$ cat config.mk
export PLATFORM = asap7
export DESIGN_NAME = cpu_control_fsm
export DESIGN_NICKNAME = d
export VERILOG_FILES = /design/src/rtl/cpu_control_fsm_pkg.sv /design/src/rtl/cpu_control_fsm_alu_decoder.sv /design/src/rtl/cpu_control_fsm.sv
export SDC_FILE = /design/constraint.sdc
export NUM_CORES = 1
export LEC_CHECK = 0
export BUFFER_PORTS_ARGS = -buffer_cell BUFx2_ASAP7_75t_R
export CAP_MARGIN = 15
export CORE_MARGIN = 1.5
export CORE_UTILIZATION = 43
export CORNER = BC
export CTS_BUF_LIST = BUFx16f_ASAP7_75t_R
export CTS_CLUSTER_DIAMETER = 10
export CTS_CLUSTER_SIZE = 8
export DETAILED_ROUTE_END_ITERATION = 6
export PLACE_DENSITY = 0.9
export SLEW_MARGIN = 15
export SYNTH_ARGS = -nofsm -noshare
export SYNTH_HDL_FRONTEND = slang
export SYNTH_SLANG_ARGS = --single-unit
$ cat constraint.sdc
# times in ps, capacitances in fF
create_clock -name clk -period 170 [get_ports clk]
set_input_delay 8.5 -clock clk [delete_from_list [all_inputs] [get_ports clk]]
set_output_delay 8.5 -clock clk [all_outputs]
set_load 1 [all_outputs]
$ cat src/rtl/cpu_control_fsm_pkg.sv
// Shared constants for the multi-cycle RV32I control unit: ALU codes, mux selects, opcodes, states.
// The optional ANDN decode is enabled with CPU_ZBB_ANDN_EN (see cpu_alu_decoder).
package cpu_control_fsm_pkg;

  localparam int unsigned XLEN       = 32;
  localparam int unsigned ALU_CTRL_W = 4;
  localparam int unsigned SEL_W      = 2;
  localparam int unsigned IMM_SEL_W  = 3;
  localparam int unsigned STATE_W    = 4;
  localparam int unsigned OPC_W      = 7;
  localparam int unsigned F3_W       = 3;
  localparam int unsigned F7_W       = 7;

  localparam logic [ALU_CTRL_W-1:0] ALU_ADD     = 4'd0;
  localparam logic [ALU_CTRL_W-1:0] ALU_SUB     = 4'd1;
  localparam logic [ALU_CTRL_W-1:0] ALU_SLL     = 4'd2;
  localparam logic [ALU_CTRL_W-1:0] ALU_SLT     = 4'd3;
  localparam logic [ALU_CTRL_W-1:0] ALU_SLTU    = 4'd4;
  localparam logic [ALU_CTRL_W-1:0] ALU_XOR     = 4'd5;
  localparam logic [ALU_CTRL_W-1:0] ALU_SRL     = 4'd6;
  localparam logic [ALU_CTRL_W-1:0] ALU_SRA     = 4'd7;
  localparam logic [ALU_CTRL_W-1:0] ALU_OR      = 4'd8;
  localparam logic [ALU_CTRL_W-1:0] ALU_AND     = 4'd9;
  localparam logic [ALU_CTRL_W-1:0] ALU_PASS_B  = 4'd10;
  localparam logic [ALU_CTRL_W-1:0] ALU_AND_NOT = 4'd11;

  localparam logic [SEL_W-1:0] SRC_A_PC     = 2'd0;
  localparam logic [SEL_W-1:0] SRC_A_OLD_PC = 2'd1;
  localparam logic [SEL_W-1:0] SRC_A_RS1    = 2'd2;
  localparam logic [SEL_W-1:0] SRC_B_RS2    = 2'd0;
  localparam logic [SEL_W-1:0] SRC_B_IMM    = 2'd1;
  localparam logic [SEL_W-1:0] SRC_B_FOUR   = 2'd2;
  localparam logic [SEL_W-1:0] RES_ALU_OUT  = 2'd0;
  localparam logic [SEL_W-1:0] RES_MEM_DATA = 2'd1;
  localparam logic [SEL_W-1:0] RES_ALU      = 2'd2;

  localparam logic [IMM_SEL_W-1:0] IMM_I = 3'd0;
  localparam logic [IMM_SEL_W-1:0] IMM_S = 3'd1;
  localparam logic [IMM_SEL_W-1:0] IMM_B = 3'd2;
  localparam logic [IMM_SEL_W-1:0] IMM_U = 3'd3;
  localparam logic [IMM_SEL_W-1:0] IMM_J = 3'd4;

  localparam logic [OPC_W-1:0] OPC_LOAD   = 7'b0000011;
  localparam logic [OPC_W-1:0] OPC_STORE  = 7'b0100011;
  localparam logic [OPC_W-1:0] OPC_OP     = 7'b0110011;
  localparam logic [OPC_W-1:0] OPC_OP_IMM = 7'b0010011;
  localparam logic [OPC_W-1:0] OPC_BRANCH = 7'b1100011;
  localparam logic [OPC_W-1:0] OPC_JAL    = 7'b1101111;
  localparam logic [OPC_W-1:0] OPC_JALR   = 7'b1100111;
  localparam logic [OPC_W-1:0] OPC_LUI    = 7'b0110111;
  localparam logic [OPC_W-1:0] OPC_AUIPC  = 7'b0010111;

  localparam logic [F7_W-1:0] F7_BASE = 7'h00;
  localparam logic [F7_W-1:0] F7_ALT  = 7'h20;

  typedef enum logic [STATE_W-1:0] {
    S_RESET, S_FETCH, S_DECODE, S_MEMADR, S_MEMRD, S_MEMWB, S_MEMWR, S_EXEC_R,
    S_EXEC_I, S_ALU_WB, S_BRANCH, S_JAL, S_JALR, S_LUI, S_ILLEGAL, S_HALT
  } state_t;

  // Immediate format used by the OLD_PC+IMM target computation in DECODE
  function automatic logic [IMM_SEL_W-1:0] imm_sel_for(input logic [OPC_W-1:0] opc);
    case (opc)
      OPC_STORE:           imm_sel_for = IMM_S;
      OPC_BRANCH:          imm_sel_for = IMM_B;
      OPC_LUI, OPC_AUIPC:  imm_sel_for = IMM_U;
      OPC_JAL:             imm_sel_for = IMM_J;
      default:             imm_sel_for = IMM_I;
    endcase
  endfunction

endpackage

$ cat src/rtl/cpu_control_fsm_alu_decoder.sv
// Combinational opcode/funct3/funct7 -> ALU code and illegal-encoding decode.
// CPU_ZBB_ANDN_EN adds OP funct7=0x20 funct3=111 as ANDN; otherwise that encoding is illegal.
module cpu_alu_decoder
  import cpu_control_fsm_pkg::*;
(
  input  logic [OPC_W-1:0]      opcode,
  input  logic [F3_W-1:0]       funct3,
  input  logic [F7_W-1:0]       funct7,
  output logic [ALU_CTRL_W-1:0] alu_control_c,
  output logic                  illegal_c
);

  function automatic logic [ALU_CTRL_W-1:0] base_op(input logic [F3_W-1:0] f3);
    case (f3)
      3'b000:  base_op = ALU_ADD;
      3'b001:  base_op = ALU_SLL;
      3'b010:  base_op = ALU_SLT;
      3'b011:  base_op = ALU_SLTU;
      3'b100:  base_op = ALU_XOR;
      3'b101:  base_op = ALU_SRL;
      3'b110:  base_op = ALU_OR;
      default: base_op = ALU_AND;
    endcase
  endfunction

  always_comb begin
    alu_control_c = ALU_ADD;
    illegal_c     = 1'b0;
    case (opcode)
      OPC_OP: begin
        alu_control_c = base_op(funct3);
        if (funct7 == F7_ALT) begin
          case (funct3)
            3'b000:  alu_control_c = ALU_SUB;
            3'b101:  alu_control_c = ALU_SRA;
`ifdef CPU_ZBB_ANDN_EN
            3'b111:  alu_control_c = ALU_AND_NOT;
`endif
            default: illegal_c = 1'b1;
          endcase
        end else if (funct7 != F7_BASE) begin
          illegal_c = 1'b1;
        end
      end
      OPC_OP_IMM: begin
        alu_control_c = base_op(funct3);
        // Only shift immediates carry a funct7; other OP-IMM funct7 bits are immediate
        if (funct3 == 3'b001 || funct3 == 3'b101) begin
          if (funct7 != F7_BASE && funct7 != F7_ALT) begin
            illegal_c = 1'b1;
          end else if (funct3 == 3'b101 && funct7[5]) begin
            alu_control_c = ALU_SRA;
          end
        end
      end
      OPC_BRANCH: begin
        alu_control_c = ALU_SUB;
        illegal_c     = (funct3[2:1] == 2'b01);
      end
      OPC_LUI:                                            alu_control_c = ALU_PASS_B;
      OPC_LOAD, OPC_STORE, OPC_JAL, OPC_JALR, OPC_AUIPC: alu_control_c = ALU_ADD;
      default:                                            illegal_c     = 1'b1;
    endcase
  end

endmodule

$ cat src/rtl/cpu_control_fsm.sv
// Multi-cycle RV32I control FSM driving the cpu_alu datapath muxes and the memory handshake.
// Define CPU_ZBB_ANDN_EN to accept ANDN; HALT_ON_ILLEGAL selects halt vs. pulse-and-refetch.
module cpu_control_fsm
  import cpu_control_fsm_pkg::*;
#(
  parameter bit HALT_ON_ILLEGAL = 1'b1
) (
  input  logic                  clk,
  input  logic                  rst_n,
  input  logic [XLEN-1:0]       instr,
  input  logic                  zero,
  input  logic                  neg,
  input  logic                  carry,
  input  logic                  overflow,
  input  logic                  mem_ready,
  output logic                  mem_req,
  output logic                  mem_we,
  output logic                  mem_addr_sel,
  output logic                  ir_write,
  output logic                  pc_write,
  output logic                  reg_write,
  output logic [ALU_CTRL_W-1:0] alu_control,
  output logic [SEL_W-1:0]      alu_src_a_sel,
  output logic [SEL_W-1:0]      alu_src_b_sel,
  output logic [SEL_W-1:0]      result_sel,
  output logic [IMM_SEL_W-1:0]  imm_sel,
  output logic                  illegal,
  output logic [STATE_W-1:0]    state
);

  state_t                  state_q, state_d;
  logic [OPC_W-1:0]        opcode;
  logic [F3_W-1:0]         funct3;
  logic [F7_W-1:0]         funct7;
  logic [ALU_CTRL_W-1:0]   dec_alu;
  logic                    dec_illegal;
  logic                    taken;
  logic                    unused_instr;

  assign opcode       = instr[6:0];
  assign funct3       = instr[14:12];
  assign funct7       = instr[31:25];
  assign unused_instr = ^{instr[24:15], instr[11:7]};
  assign state        = state_q;

  cpu_alu_decoder u_alu_decoder (
    .opcode        (opcode),
    .funct3        (funct3),
    .funct7        (funct7),
    .alu_control_c (dec_alu),
    .illegal_c     (dec_illegal)
  );

  // Branch resolution from the flags of RS1-RS2 (carry set means no borrow)
  always_comb begin
    taken = 1'b0;
    case (funct3)
      3'b000:  taken = zero;
      3'b001:  taken = !zero;
      3'b100:  taken = neg ^ overflow;
      3'b101:  taken = !(neg ^ overflow);
      3'b110:  taken = !carry;
      3'b111:  taken = carry;
      default: taken = 1'b0;
    endcase
  end

  always_ff @(posedge clk or negedge rst_n) begin
    if (!rst_n) state_q <= S_RESET;
    else        state_q <= state_d;
  end

  always_comb begin
    state_d       = state_q;
    mem_req       = 1'b0;
    mem_we        = 1'b0;
    mem_addr_sel  = 1'b0;
    ir_write      = 1'b0;
    pc_write      = 1'b0;
    reg_write     = 1'b0;
    alu_control   = ALU_ADD;
    alu_src_a_sel = SRC_A_PC;
    alu_src_b_sel = SRC_B_RS2;
    result_sel    = RES_ALU_OUT;
    imm_sel       = IMM_I;
    illegal       = 1'b0;
    case (state_q)
      S_RESET: state_d = S_FETCH;
      S_FETCH: begin
        mem_req       = 1'b1;
        alu_src_b_sel = SRC_B_FOUR;
        result_sel    = RES_ALU;
        if (mem_ready) begin
          ir_write = 1'b1;
          pc_write = 1'b1;
          state_d  = S_DECODE;
        end
      end
      S_DECODE: begin
        alu_src_a_sel = SRC_A_OLD_PC;
        alu_src_b_sel = SRC_B_IMM;
        imm_sel       = imm_sel_for(opcode);
        if (dec_illegal) begin
          state_d = S_ILLEGAL;
        end else begin
          case (opcode)
            OPC_LOAD, OPC_STORE:  state_d = S_MEMADR;
            OPC_OP:               state_d = S_EXEC_R;
            OPC_OP_IMM, OPC_JALR: state_d = S_EXEC_I;
            OPC_BRANCH:           state_d = S_BRANCH;
            OPC_JAL:              state_d = S_JAL;
            OPC_LUI:              state_d = S_LUI;
            OPC_AUIPC:            state_d = S_ALU_WB;
            default:              state_d = S_ILLEGAL;
          endcase
        end
      end
      S_EXEC_R: begin
        alu_control   = dec_alu;
        alu_src_a_sel = SRC_A_RS1;
        state_d       = S_ALU_WB;
      end
      S_EXEC_I: begin
        alu_control   = dec_alu;
        alu_src_a_sel = SRC_A_RS1;
        alu_src_b_sel = SRC_B_IMM;
        state_d       = (opcode == OPC_JALR) ? S_JALR : S_ALU_WB;
      end
      S_MEMADR: begin
        alu_src_a_sel = SRC_A_RS1;
        alu_src_b_sel = SRC_B_IMM;
        imm_sel       = (opcode == OPC_STORE) ? IMM_S : IMM_I;
        state_d       = (opcode == OPC_STORE) ? S_MEMWR : S_MEMRD;
      end
      S_MEMRD: begin
        mem_req      = 1'b1;
        mem_addr_sel = 1'b1;
        if (mem_ready) state_d = S_MEMWB;
      end
      S_MEMWB: begin
        reg_write  = 1'b1;
        result_sel = RES_MEM_DATA;
        state_d    = S_FETCH;
      end
      S_MEMWR: begin
        mem_req      = 1'b1;
        mem_we       = 1'b1;
        mem_addr_sel = 1'b1;
        if (mem_ready) state_d = S_FETCH;
      end
      S_BRANCH: begin
        alu_control   = ALU_SUB;
        alu_src_a_sel = SRC_A_RS1;
        imm_sel       = IMM_B;
        pc_write      = taken;
        state_d       = S_FETCH;
      end
      // Jump target already sits in ALU_OUT; the ALU forms the link value OLD_PC+4
      S_JAL, S_JALR: begin
        pc_write      = 1'b1;
        alu_src_a_sel = SRC_A_OLD_PC;
        alu_src_b_sel = SRC_B_FOUR;
        state_d       = S_ALU_WB;
      end
      S_LUI: begin
        alu_control   = ALU_PASS_B;
        alu_src_b_sel = SRC_B_IMM;
        imm_sel       = IMM_U;
        state_d       = S_ALU_WB;
      end
      S_ALU_WB: begin
        reg_write = 1'b1;
        state_d   = S_FETCH;
      end
      S_ILLEGAL: begin
        illegal = 1'b1;
        state_d = HALT_ON_ILLEGAL ? S_HALT : S_FETCH;
      end
      S_HALT:  illegal = 1'b1;
      default: state_d = S_RESET;
    endcase
  end

endmodule

==> results.sh, run 1 <==
export IMPL_status="finished with violations"
export IMPL_violations="setup timing"
export IMPL_cts_buffer_depth=2
export IMPL_synth_seq_cells=4
export IMPL_postLayoutCellArea_sq_um=27.6
export IMPL_clk_latency_ps=26
export IMPL_grt_first_pass_wirelength_microns=860
export IMPL_gp_congestion=0.515
export IMPL_whs_ps=0.763
export IMPL_portBuffers=47
export IMPL_fmax_mhz=4910
export IMPL_maxCapViolCount=0
export IMPL_relSlewSlack_pct=86.9
export IMPL_hpwlAfterDp_microns=370
export IMPL_cellPowerDensity_mw_per_mm2=47300
export IMPL_ys_seq_area_share_pct=9.44
export IMPL_wl_per_cell_microns=1.98
export IMPL_vias_per_cell=6.52
export IMPL_grt_pass1_vias=1889
export IMPL_hold_path_class="input pin to asynchronous set/reset pin"
export IMPL_rr_worst_depth=8
export IMPL_start_kind="register"
export IMPL_io_pins=63
export IMPL_worstSetupEndpointType="primary output"
export IMPL_coreArea_sq_um=35.9
export IMPL_syn_avg_cell_area_sq_um=0.102
export IMPL_htree_levels=1
export IMPL_synth_cell_types=33
export IMPL_postSynth_asyncResetShare_pct=100
export IMPL_cts_sinks=4
export IMPL_cp_max_fo=4
export IMPL_grt_max_degree=15
export IMPL_tightest_slew_ps=41.8
export IMPL_track_usage_pct=8.25
export IMPL_netlist_area_sq_um=16.1
export IMPL_irDropWorstVdd_uv=14000
export IMPL_vias=1909
export IMPL_finalCriticalPeriod_ps=204
export IMPL_min_period_over_period_pct=120
export IMPL_drtPass1Iterations=2
export IMPL_synth_cells=158
export IMPL_required_ps=162
export IMPL_power_frac_clock_pct=14.5
export IMPL_synth_ff_type="DFFASRHQNx1"
export IMPL_seq_power_share_pct=6.1
export IMPL_r2r_start="state[3]"
export IMPL_wl_m4_microns=60
export IMPL_critPathCapture="alu_src_a_sel[0]"
export IMPL_rsz0062_at_grt="true"
export IMPL_p_int_w=0.000847
export IMPL_layout_drive_gt1_share_pct=66.3
export IMPL_cts_root_buf="BUFx16f"
export IMPL_wl_microns=579
export IMPL_startpoint="state[3]"
export IMPL_ant_nets=0
export IMPL_die_w_microns=9.11
export IMPL_clk_pin_slew_ps=5
export IMPL_drv_slew=0
export IMPL_worst_slack_ps=-33.6
export IMPL_drt_iter0_markers=26
export IMPL_num_antenna_cells=0
export IMPL_dieArea_sq_um=83.0
export IMPL_yosys_warnings=1
export IMPL_largest_register_ffs=4
export IMPL_worst_setup_path_type="register to primary output"
export IMPL_nNetsFinal=290
export IMPL_place_area_sq_um=22.6
export IMPL_switching_share_pct=35.1
export IMPL_setup_violations_final=23
export IMPL_r2r_slack_ps=-24
export IMPL_drcViolationCount=0
export IMPL_start_util_pct=44.7
export IMPL_die_h_microns=9.11
export IMPL_combPwrFrac_pct=79.4
export IMPL_hold_viol=0
export IMPL_syn2layout_area_growth_pct=71.6
export IMPL_switchingPower_w=0.000457
export IMPL_drt_m2_wl_microns=181
export IMPL_m3RoutedLength_microns=320
export IMPL_tritoncts="done"
export IMPL_cp_arrival_ps=195
export IMPL_r2r_end="state[3]"
export IMPL_finalClockSkew_ps=0.620
export IMPL_power_leakage_nw=21.4
export IMPL_row_count=22
export IMPL_grt_overflow=0
export IMPL_cts_buffers=3
==> worst max-delay path, stage by stage (launching register included) <==
cell	delay, ps
DFFASRHQNx1	50
BUFx3	21
BUFx6f	15
AND3x4	19
BUFx6f	13
AO21x1	14
AO32x1	21
BUFx3	13
==> repair_timing <==
item	in CTS	in global routing
resized for setup	42	16
endpoints found under the hold margin	4	0
gates cloned	0	0
setup buffers	16	7
endpoints found under the setup margin	19	21
pin swaps	13	8
hold buffers	2	0
==> layout make-up <==
cell class | instances | area, sq um
multi-input combinational | 126 | 13.5
timing repair buffer | 97 | 9.32
fill | 171 | 8.35
sequential | 4 | 1.52
tap | 44 | 1.28
clock buffer | 3 | 0.962
inverter | 15 | 0.802
tie | 4 | 0.175
==> synthesized netlist by cell type, types with 4 or more instances <==
master,number,area share (%)
BUFx2,7,3.2
AND4x1,6,3.8
AO21x1,19,10
BUFx3,4,2.2
INVx1,11,3.0
AND3x1,17,9.3
OR2x2,9,4.9
DFFASRHQNx1,4,9.4
NOR2x1,8,4.4
OA21x2,7,4.4
AND2x2,19,10
NAND2x1,5,2.7
OA211x2,7,5.1
==> cell usage in the layout, fill, tap and decap left out, types with 2 or more instances in the layout <==
cell	Yosys	final
BUFx3	4	48
BUFx2	7	29
AO21x1	19	19
BUFx6f	1	18
AND3x1	17	15
AND2x2	19	13
INVx1	11	9
OR2x2	9	9
NOR2x1	8	7
OA211x2	7	7
OA21x2	7	7
AND2x4	0	6
AND4x1	6	6
INVx3	2	4
DFFASRHQNx1	4	4
TIEHIx1	1	4
AND4x2	3	3
XNOR2x2	3	3
NAND2x1	5	3
OAI21x1	3	3
BUFx16f	0	3
OR3x1	2	2
AND3x4	0	2
INVx2	2	2
OR4x1	2	2
XOR2x2	2	2
AO32x1	2	2
NAND2x2	0	2
OR5x1	2	2
OA22x2	2	2
AOI211x1	2	2
==> kinds of logic after synthesis <==
logic type | share of synthesized area, %
XOR/XNOR | 4.99
AND/OR/NAND/NOR | 43.1
AO/OA/AOI/OAI | 31.3
flip-flops | 9.44
other | 0.272
buffers and inverters | 10.9
==> worst min-delay path by stage <==
stage	start	end	slack (ps)	depth (start not counted)
4_1_cts	rst_n	state[2]	0.4	3
2_1_floorplan	rst_n	state[0]	-8	0
3_3_place_gp	rst_n	state[2]	5	1
6_report	rst_n	state[2]	0.8	3
5_1_grt	rst_n	state[2]	2	3
3_5_place_dp	rst_n	state[2]	6	1
==> per-stage QoR <==
step / TNS (ps) / total power (W) / instances / setup slack (ps) / utilization [%]
2_1_floorplan: -7.33 / 0.000568 / 161 / -6.51 / -
3_3_place_gp: -11.8 / 0.000801 / 267 / -3.94 / 62.9
3_5_place_dp: -17.5 / 0.000807 / 267 / -6.85 / 62.9
4_1_cts: -351 / 0.00122 / 288 / -31.5 / 74.0
5_1_grt: -521 / 0.00133 / 293 / -35.4 / 76.7
6_report: -473 / 0.00130 / 293 / -33.6 / 76.7
==> metal layers <==
layer / share of wire (%) / up-vias / global-route usage, %
M6: 0 / 0 / 0
M1: - / 745 / -
M4: 10 / 24 / 2.19
M7: 0 / - / 0
M5: 2.9 / 0 / 2.28
M2: 31 / 993 / 14.9
M3: 55 / 147 / 20.0
==> power groups by stage <==
stage          sequential (W)  combinational, W  clock [W]
5_1_grt             0.0000802           0.00106   0.000191
4_1_cts             0.0000790          0.000947   0.000189
3_5_place_dp        0.0000807          0.000726          0
2_1_floorplan       0.0000746          0.000493          0
3_3_place_gp        0.0000803          0.000720          0
6_report            0.0000802           0.00104   0.000189
(Power assumes the default switching activity.)
==> run 2, diff against run 1 <==
--- a/config.mk
+++ b/config.mk
@@ -10,7 +10,7 @@
 export CORE_MARGIN = 1.5
 export CORE_UTILIZATION = 43
 export CORNER = BC
-export CTS_BUF_LIST = BUFx16f_ASAP7_75t_R
+export CTS_BUF_LIST = BUFx8_ASAP7_75t_R BUFx16f_ASAP7_75t_R
 export CTS_CLUSTER_DIAMETER = 10
 export CTS_CLUSTER_SIZE = 8
 export DETAILED_ROUTE_END_ITERATION = 6
==> run 2 against run 1 <==
First-iteration DRC count increased by 65%. Via count increased by 0.42%. Cell area decreased by 3.9%. Combinational power decreased by 8%. Global-route usage decreased by 0.29 points. Power decreased by 13%. Cell count decreased by 1.0%. Setup slack got worse by 9.4 ps. The flow still finishes with violations (setup timing). Clock skew decreased by 0.25 ps.
==> results.sh, run 2 (synthesis gave the netlist of run 1 again) <==
export IMPL_most_common_layout_cells="BUFx3, BUFx2, AO21x1"
export IMPL_nNetsFinal=287
export IMPL_m3RoutedLength_microns=286
export IMPL_switching_share_pct=37.6
export IMPL_wl_microns=551
export IMPL_power_total_w=0.00113
export IMPL_finalCriticalPeriod_ps=213
export IMPL_tightest_slew_ps=41.9
export IMPL_required_ps=162
export IMPL_stdcell_count=290
export IMPL_finalClockSkew_ps=0.374
export IMPL_violations="setup timing"
export IMPL_fmax_mhz=4690
export IMPL_grt_pass1_vias=1896
export IMPL_dieArea_sq_um=83.0
export IMPL_place_inst=267
export IMPL_coreArea_sq_um=35.9
export IMPL_wl_per_cell_microns=1.90
export IMPL_cp_max_fo=5
export IMPL_relSlewSlack_pct=86.9
export IMPL_drt_m2_wl_microns=169
export IMPL_r2r_end="state[2]"
export IMPL_worstSetupEndpointType="primary output"
export IMPL_clk_latency_ps=31
export IMPL_drt_iter0_markers=43
export IMPL_setup_tns_ps=-487
export IMPL_switchingPower_w=0.000425
export IMPL_final_common_cell="BUFx3"
export IMPL_power_frac_clock_pct=8.5
export IMPL_rsz0062_at_grt="true"
export IMPL_r2r_slack_ps=-23
export IMPL_die_h_microns=9.11
export IMPL_r2r_start="state[1]"
export IMPL_wl_m4_microns=68
export IMPL_critPathMaxStageDelay_ps=54
export IMPL_vias=1917
export IMPL_portBuffers=47
export IMPL_status="finished with violations"
export IMPL_start_kind="register"
export IMPL_drtPass1Iterations=2
export IMPL_htree_levels=1
export IMPL_track_usage_pct=7.95
export IMPL_critPathSlowestCell="DFFASRHQNx1"
export IMPL_io_pins=63
export IMPL_syn2layout_area_growth_pct=65.0
export IMPL_vias_per_cell=6.61
export IMPL_cp_arrival_ps=205
export IMPL_hpwlAfterDp_microns=370
export IMPL_place_area_sq_um=22.6
export IMPL_power_leakage_nw=20.3
export IMPL_fillers=173
export IMPL_start_util_pct=44.7
export IMPL_ant_nets=0
export IMPL_irDropWorstVdd_uv=13300
export IMPL_hold_viol=0
export IMPL_p_int_w=0.000706
export IMPL_cts_buffers=3
export IMPL_grt_overflow=0
export IMPL_tritoncts="done"
export IMPL_clk_pin_slew_ps=7
export IMPL_grt_max_degree=15
export IMPL_num_antenna_cells=0
export IMPL_worst_setup_path_type="register to primary output"
export IMPL_maxCapViolCount=0
export IMPL_setup_violations_final=22
export IMPL_seq_power_share_pct=7.2
export IMPL_postLayoutCellArea_sq_um=26.5
export IMPL_cts_root_buf="BUFx8"
export IMPL_hold_path_class="input pin to asynchronous set/reset pin"
export IMPL_min_period_over_period_pct=125
export IMPL_row_count=22
export IMPL_gp_congestion=0.515
export IMPL_cellPowerDensity_mw_per_mm2=42700
export IMPL_die_w_microns=9.11
export IMPL_grt_first_pass_wirelength_microns=841
export IMPL_drcViolationCount=0
export IMPL_largest_register_ffs=4
export IMPL_worst_slack_ps=-43.0
export IMPL_drv_slew=0
export IMPL_dp_slack_ps=-6.85
export IMPL_cts_sinks=4
export IMPL_combPwrFrac_pct=84.4
export IMPL_cts_buffer_depth=2
export IMPL_rr_worst_depth=9
export IMPL_layout_drive_gt1_share_pct=65.0
export IMPL_path_cells="INVx1 -> AND4x1 -> AO21x1 -> AND2x2 -> OA211x2 -> OR2x2 -> BUFx3"
## run 2: cell count changes in the layout (fill, tap and decap cells not counted), sizes merged
cell  delta
BUF      -3
## run 2: repair_timing
action                                 4_1_cts  5_1_grt
pin swaps                                   11        7
hold buffers                                 3        0
setup buffers                               14        7
endpoints found under the hold margin        4        0
setup endpoints to repair                   21       23
resized for setup                           35       11
## run 2: final cells by class
| type | instances | area [sq um] | area share [%] |
|---|---|---|---|
| multi-input combinational | 126 | 13.6 | 51.2 |
| timing repair buffer | 94 | 8.65 | 32.6 |
| sequential | 4 | 1.52 | 5.72 |
| tap | 44 | 1.28 | 4.84 |
| inverter | 15 | 0.787 | 2.97 |
| clock buffer | 3 | 0.525 | 1.98 |
| tie | 4 | 0.175 | 0.660 |
## run 2: worst max path at each step
stage                     cells past startpoint             end  slack (ps)     start
final                                         7  alu_control[0]         -43  state[3]
after global routing                          7  alu_control[0]         -45  state[3]
after CTS                                     7  alu_control[0]         -39  state[3]
after detailed placement                      7        state[3]          -7  state[3]
after global placement                        7  alu_control[0]          -4  state[3]
after floorplan                               7        state[1]          -7  state[2]
## run 2: worst max-delay path: cells and delay by family (launching register included)
kind | cells | cell delay [ps]
DFF | 1 | 54
and+or+nand+nor | 3 | 48
AOI/OAI and AO/OA | 2 | 44
buffers and inverters | 2 | 26
## run 2: per-layer routing
layer	track usage [%]	vias to the layer above	share of wire (%)
M4	2.24	31	12
M6	0	0	0
M5	2.49	0	4.7
M2	15.0	979	31
M7	0	-	0
M1	-	739	-
M3	18.4	168	52
## run 2: power by group through the flow
stage                     clock network, W  registers [W]  logic, W
after floorplan                          0      0.0000746  0.000493
after global placement                   0      0.0000803  0.000720
after detailed placement                 0      0.0000807  0.000726
after CTS                        0.0000960      0.0000802  0.000891
after global routing             0.0000975      0.0000821  0.000982
final                            0.0000956      0.0000813  0.000954
## run 2: stage by stage
stage	hold WS, ps	util [%]
after floorplan	-8.40	-
final	6.65	73.8
after global placement	5.38	62.9
after CTS	6.65	71.7
after global routing	8.13	73.8
after detailed placement	6.16	62.9
==> run 3, diff against run 2 <==
--- a/config.mk
+++ b/config.mk
@@ -8,7 +8,7 @@
 export BUFFER_PORTS_ARGS = -buffer_cell BUFx2_ASAP7_75t_R
 export CAP_MARGIN = 15
 export CORE_MARGIN = 1.5
-export CORE_UTILIZATION = 43
+export CORE_UTILIZATION = 44
 export CORNER = BC
 export CTS_BUF_LIST = BUFx8_ASAP7_75t_R BUFx16f_ASAP7_75t_R
 export CTS_CLUSTER_DIAMETER = 10
@@ -18,4 +18,6 @@
 export SLEW_MARGIN = 15
 export SYNTH_ARGS = -nofsm -noshare
 export SYNTH_HDL_FRONTEND = slang
+export SYNTH_HIERARCHICAL = 1
+export SYNTH_MINIMUM_KEEP_SIZE = 0
 export SYNTH_SLANG_ARGS = --single-unit
==> run 3 against run 2 <==
The flow still finishes with violations (setup timing). Count of clock-buffer cells in the layout stayed put. Register-to-register slack better by 22 ps. Die area is 4.3% higher. Setup slack better by 27 ps. Clock skew hardly changed. Core utilization fell by 1.3 points. Combinational power fell by 10%. Critical path type is now input pin to primary output.
==> results.sh, run 3 <==
export IMPL_cellPowerDensity_mw_per_mm2=38400
export IMPL_r2r_slack_ps=-1
export IMPL_hold_path_class="input pin to asynchronous set/reset pin"
export IMPL_clk_pin_slew_ps=6
export IMPL_layout_drive_gt1_share_pct=57.2
export IMPL_synth_area_top_cells="AND3x1, DFFASRHQNx1, AO21x1"
export IMPL_worst_setup_path_type="input pin to primary output"
export IMPL_largest_register_ffs=4
export IMPL_required_ps=162
export IMPL_synth_comb_area_leader="simple AND/OR/NAND/NOR gates"
export IMPL_clk_latency_ps=30
export IMPL_ys_seq_area_share_pct=8.66
export IMPL_nNetsFinal=298
export IMPL_die_w_microns=9.31
export IMPL_vias=2060
export IMPL_synth_top_area_share_pct=8.99
export IMPL_multi_input_area_sq_um=14.4
export IMPL_cts_sinks=4
export IMPL_row_count=22
export IMPL_drt_iter0_markers=19
export IMPL_p_int_w=0.000628
export IMPL_r2r_end="state[1]"
export IMPL_fillers=211
export IMPL_cts_root_buf="BUFx8"
export IMPL_synth_cells=169
export IMPL_start_kind="input pin"
export IMPL_synth_seq_cells=4
export IMPL_relSlewSlack_pct=85.7
export IMPL_synth_xor_area_share_pct=7.33
export IMPL_hpwlAfterDp_microns=416
export IMPL_status="finished with violations"
export IMPL_synth_fa_ha_area_share_pct=0
export IMPL_grt_overflow=0
export IMPL_hold_viol=0
export IMPL_combPwrFrac_pct=82.9
export IMPL_syn_avg_cell_area_sq_um=0.104
export IMPL_start_util_pct=47.1
export IMPL_irDropWorstVdd_uv=11000
export IMPL_wl_per_cell_microns=1.72
export IMPL_netlist_area_sq_um=17.5
export IMPL_ant_nets=0
export IMPL_final_util_pct=72.5
export IMPL_cp_arrival_ps=177
export IMPL_most_common_layout_cells="BUFx3, BUFx2, AND3x1, INVx1, AO21x1"
export IMPL_synth_compound_area_share_pct=33.4
export IMPL_dp_slack_ps=-21.7
export IMPL_worst_slack_ps=-15.7
export IMPL_power_leakage_nw=18.9
export IMPL_die_h_microns=9.31
export IMPL_synth_top_cell_by_area="AND3x1"
export IMPL_finalCriticalPeriod_ps=186
export IMPL_ff_latch_area_sq_um=1.52
export IMPL_syn2layout_area_growth_pct=54.1
export IMPL_whs_ps=6.41
export IMPL_finalClockSkew_ps=0.352
export IMPL_track_usage_pct=6.90
export IMPL_drcViolationCount=0
export IMPL_tightest_slew_ps=45.6
export IMPL_portBuffers=47
export IMPL_grt_first_pass_wirelength_microns=820
export IMPL_power_frac_clock_pct=9.2
export IMPL_drv_slew=0
export IMPL_switching_share_pct=39.3
export IMPL_tritoncts="done"
export IMPL_final_common_cell="BUFx3"
export IMPL_gp_congestion=0.509
export IMPL_drtPass1Iterations=4
export IMPL_worstSetupEndpointType="primary output"
export IMPL_cts_buffer_depth=2
export IMPL_synthSimpleGateAreaFrac_pct=39.2
export IMPL_switchingPower_w=0.000407
export IMPL_synth_common_cells="AND3x1, INVx1, AO21x1"
export IMPL_io_pins=63
export IMPL_synth_ff_type="DFFASRHQNx1"
export IMPL_wl_microns=519
export IMPL_dieArea_sq_um=86.6
export IMPL_power_total_w=0.00104
export IMPL_startpoint="instr[27]"
export IMPL_coreArea_sq_um=37.2
export IMPL_rr_worst_depth=6
export IMPL_synth_cell_types=34
export IMPL_violations="setup timing"
export IMPL_min_period_over_period_pct=109
export IMPL_fmax_mhz=5390
export IMPL_postSynth_asyncResetShare_pct=100
export IMPL_cts_buffers=3
export IMPL_grt_pass1_vias=1856
export IMPL_num_antenna_cells=0
export IMPL_setup_violations_final=17
export IMPL_cp_max_fo=2
export IMPL_seq_power_share_pct=7.9
export IMPL_yosys_warnings=33
export IMPL_rsz0062_at_grt="true"
export IMPL_r2r_start="state[1]"
export IMPL_grt_max_degree=12
export IMPL_maxCapViolCount=0
export IMPL_vias_per_cell=6.84
export IMPL_synth_most_common_cell="AND3x1"
export IMPL_htree_levels=1
[run 3: stage by stage]
step                      setup TNS [ps]  instance area (sq um)  cells
final                               -159                   27.0    301
after global routing                -214                   27.0    301
after CTS                           -150                   26.7    301
after detailed placement           -28.7                   24.3    285
after global placement             -23.8                   24.3    285
after floorplan                        0                   17.7    172
[run 3: repair_timing]
item / CTS / global route
cloned: 2 / 0
resized for setup: 27 / 5
endpoints found under the setup margin: 15 / 20
hold buffers: 3 / 0
pin swaps: 13 / 6
setup buffers: 8 / 1
endpoints found under the hold margin: 4 / 0
[run 3: kinds of logic after synthesis]
| family | count (synthesis) |
|---|---|
| simple gates | 73 |
| compound gates | 53 |
| xor+xnor | 8 |
| other cells | 1 |
| buf+inv | 30 |
| flops | 4 |
[run 3: power groups by stage]
stage	clock network, W	registers (W)	logic, W
finish	0.0000952	0.0000819	0.000858
global placement	0	0.0000778	0.000718
detailed placement	0	0.0000785	0.000724
CTS	0.0000960	0.0000821	0.000830
global route	0.0000980	0.0000827	0.000884
floorplan	0	0.0000812	0.000504
[run 3: layout make-up]
cell class,instances,area share (%)
Clock buffer,3,1.94
Inverter,22,4.05
Multi-Input combinational cell,134,53.2
Sequential cell,4,5.62
Tap cell,44,4.75
Tie cell,4,0.648
Timing Repair Buffer,90,29.8
[run 3: critical path: stages]
cell and delay, ps:
BUFx6f 9, OR4x1 26, OR3x1 22, INVx1 7, AND5x1 27, OA21x2 18, AND3x1 17, AO21x1 11
AO32x1 17, BUFx3 13
[run 3: routing by layer]
| metal | wire (microns) | up-vias | track usage [%] |
|---|---|---|---|
| M7 | 0 | - | 0 |
| M6 | 0 | 0 | 0 |
| M4 | 48 | 23 | 1.72 |
| M2 | 188 | 1083 | 13.9 |
| M5 | 17 | 0 | 1.59 |
| M3 | 265 | 153 | 15.7 |
| M1 | - | 801 | - |
[run 3: how the worst max path moves through the flow]
stage / slack, ps / to
finish: -16 / alu_control[0]
detailed placement: -22 / alu_control[0]
global placement: -19 / alu_control[0]
CTS: -15 / alu_control[0]
floorplan: 0.8 / state[2]
global route: -19 / alu_control[0]
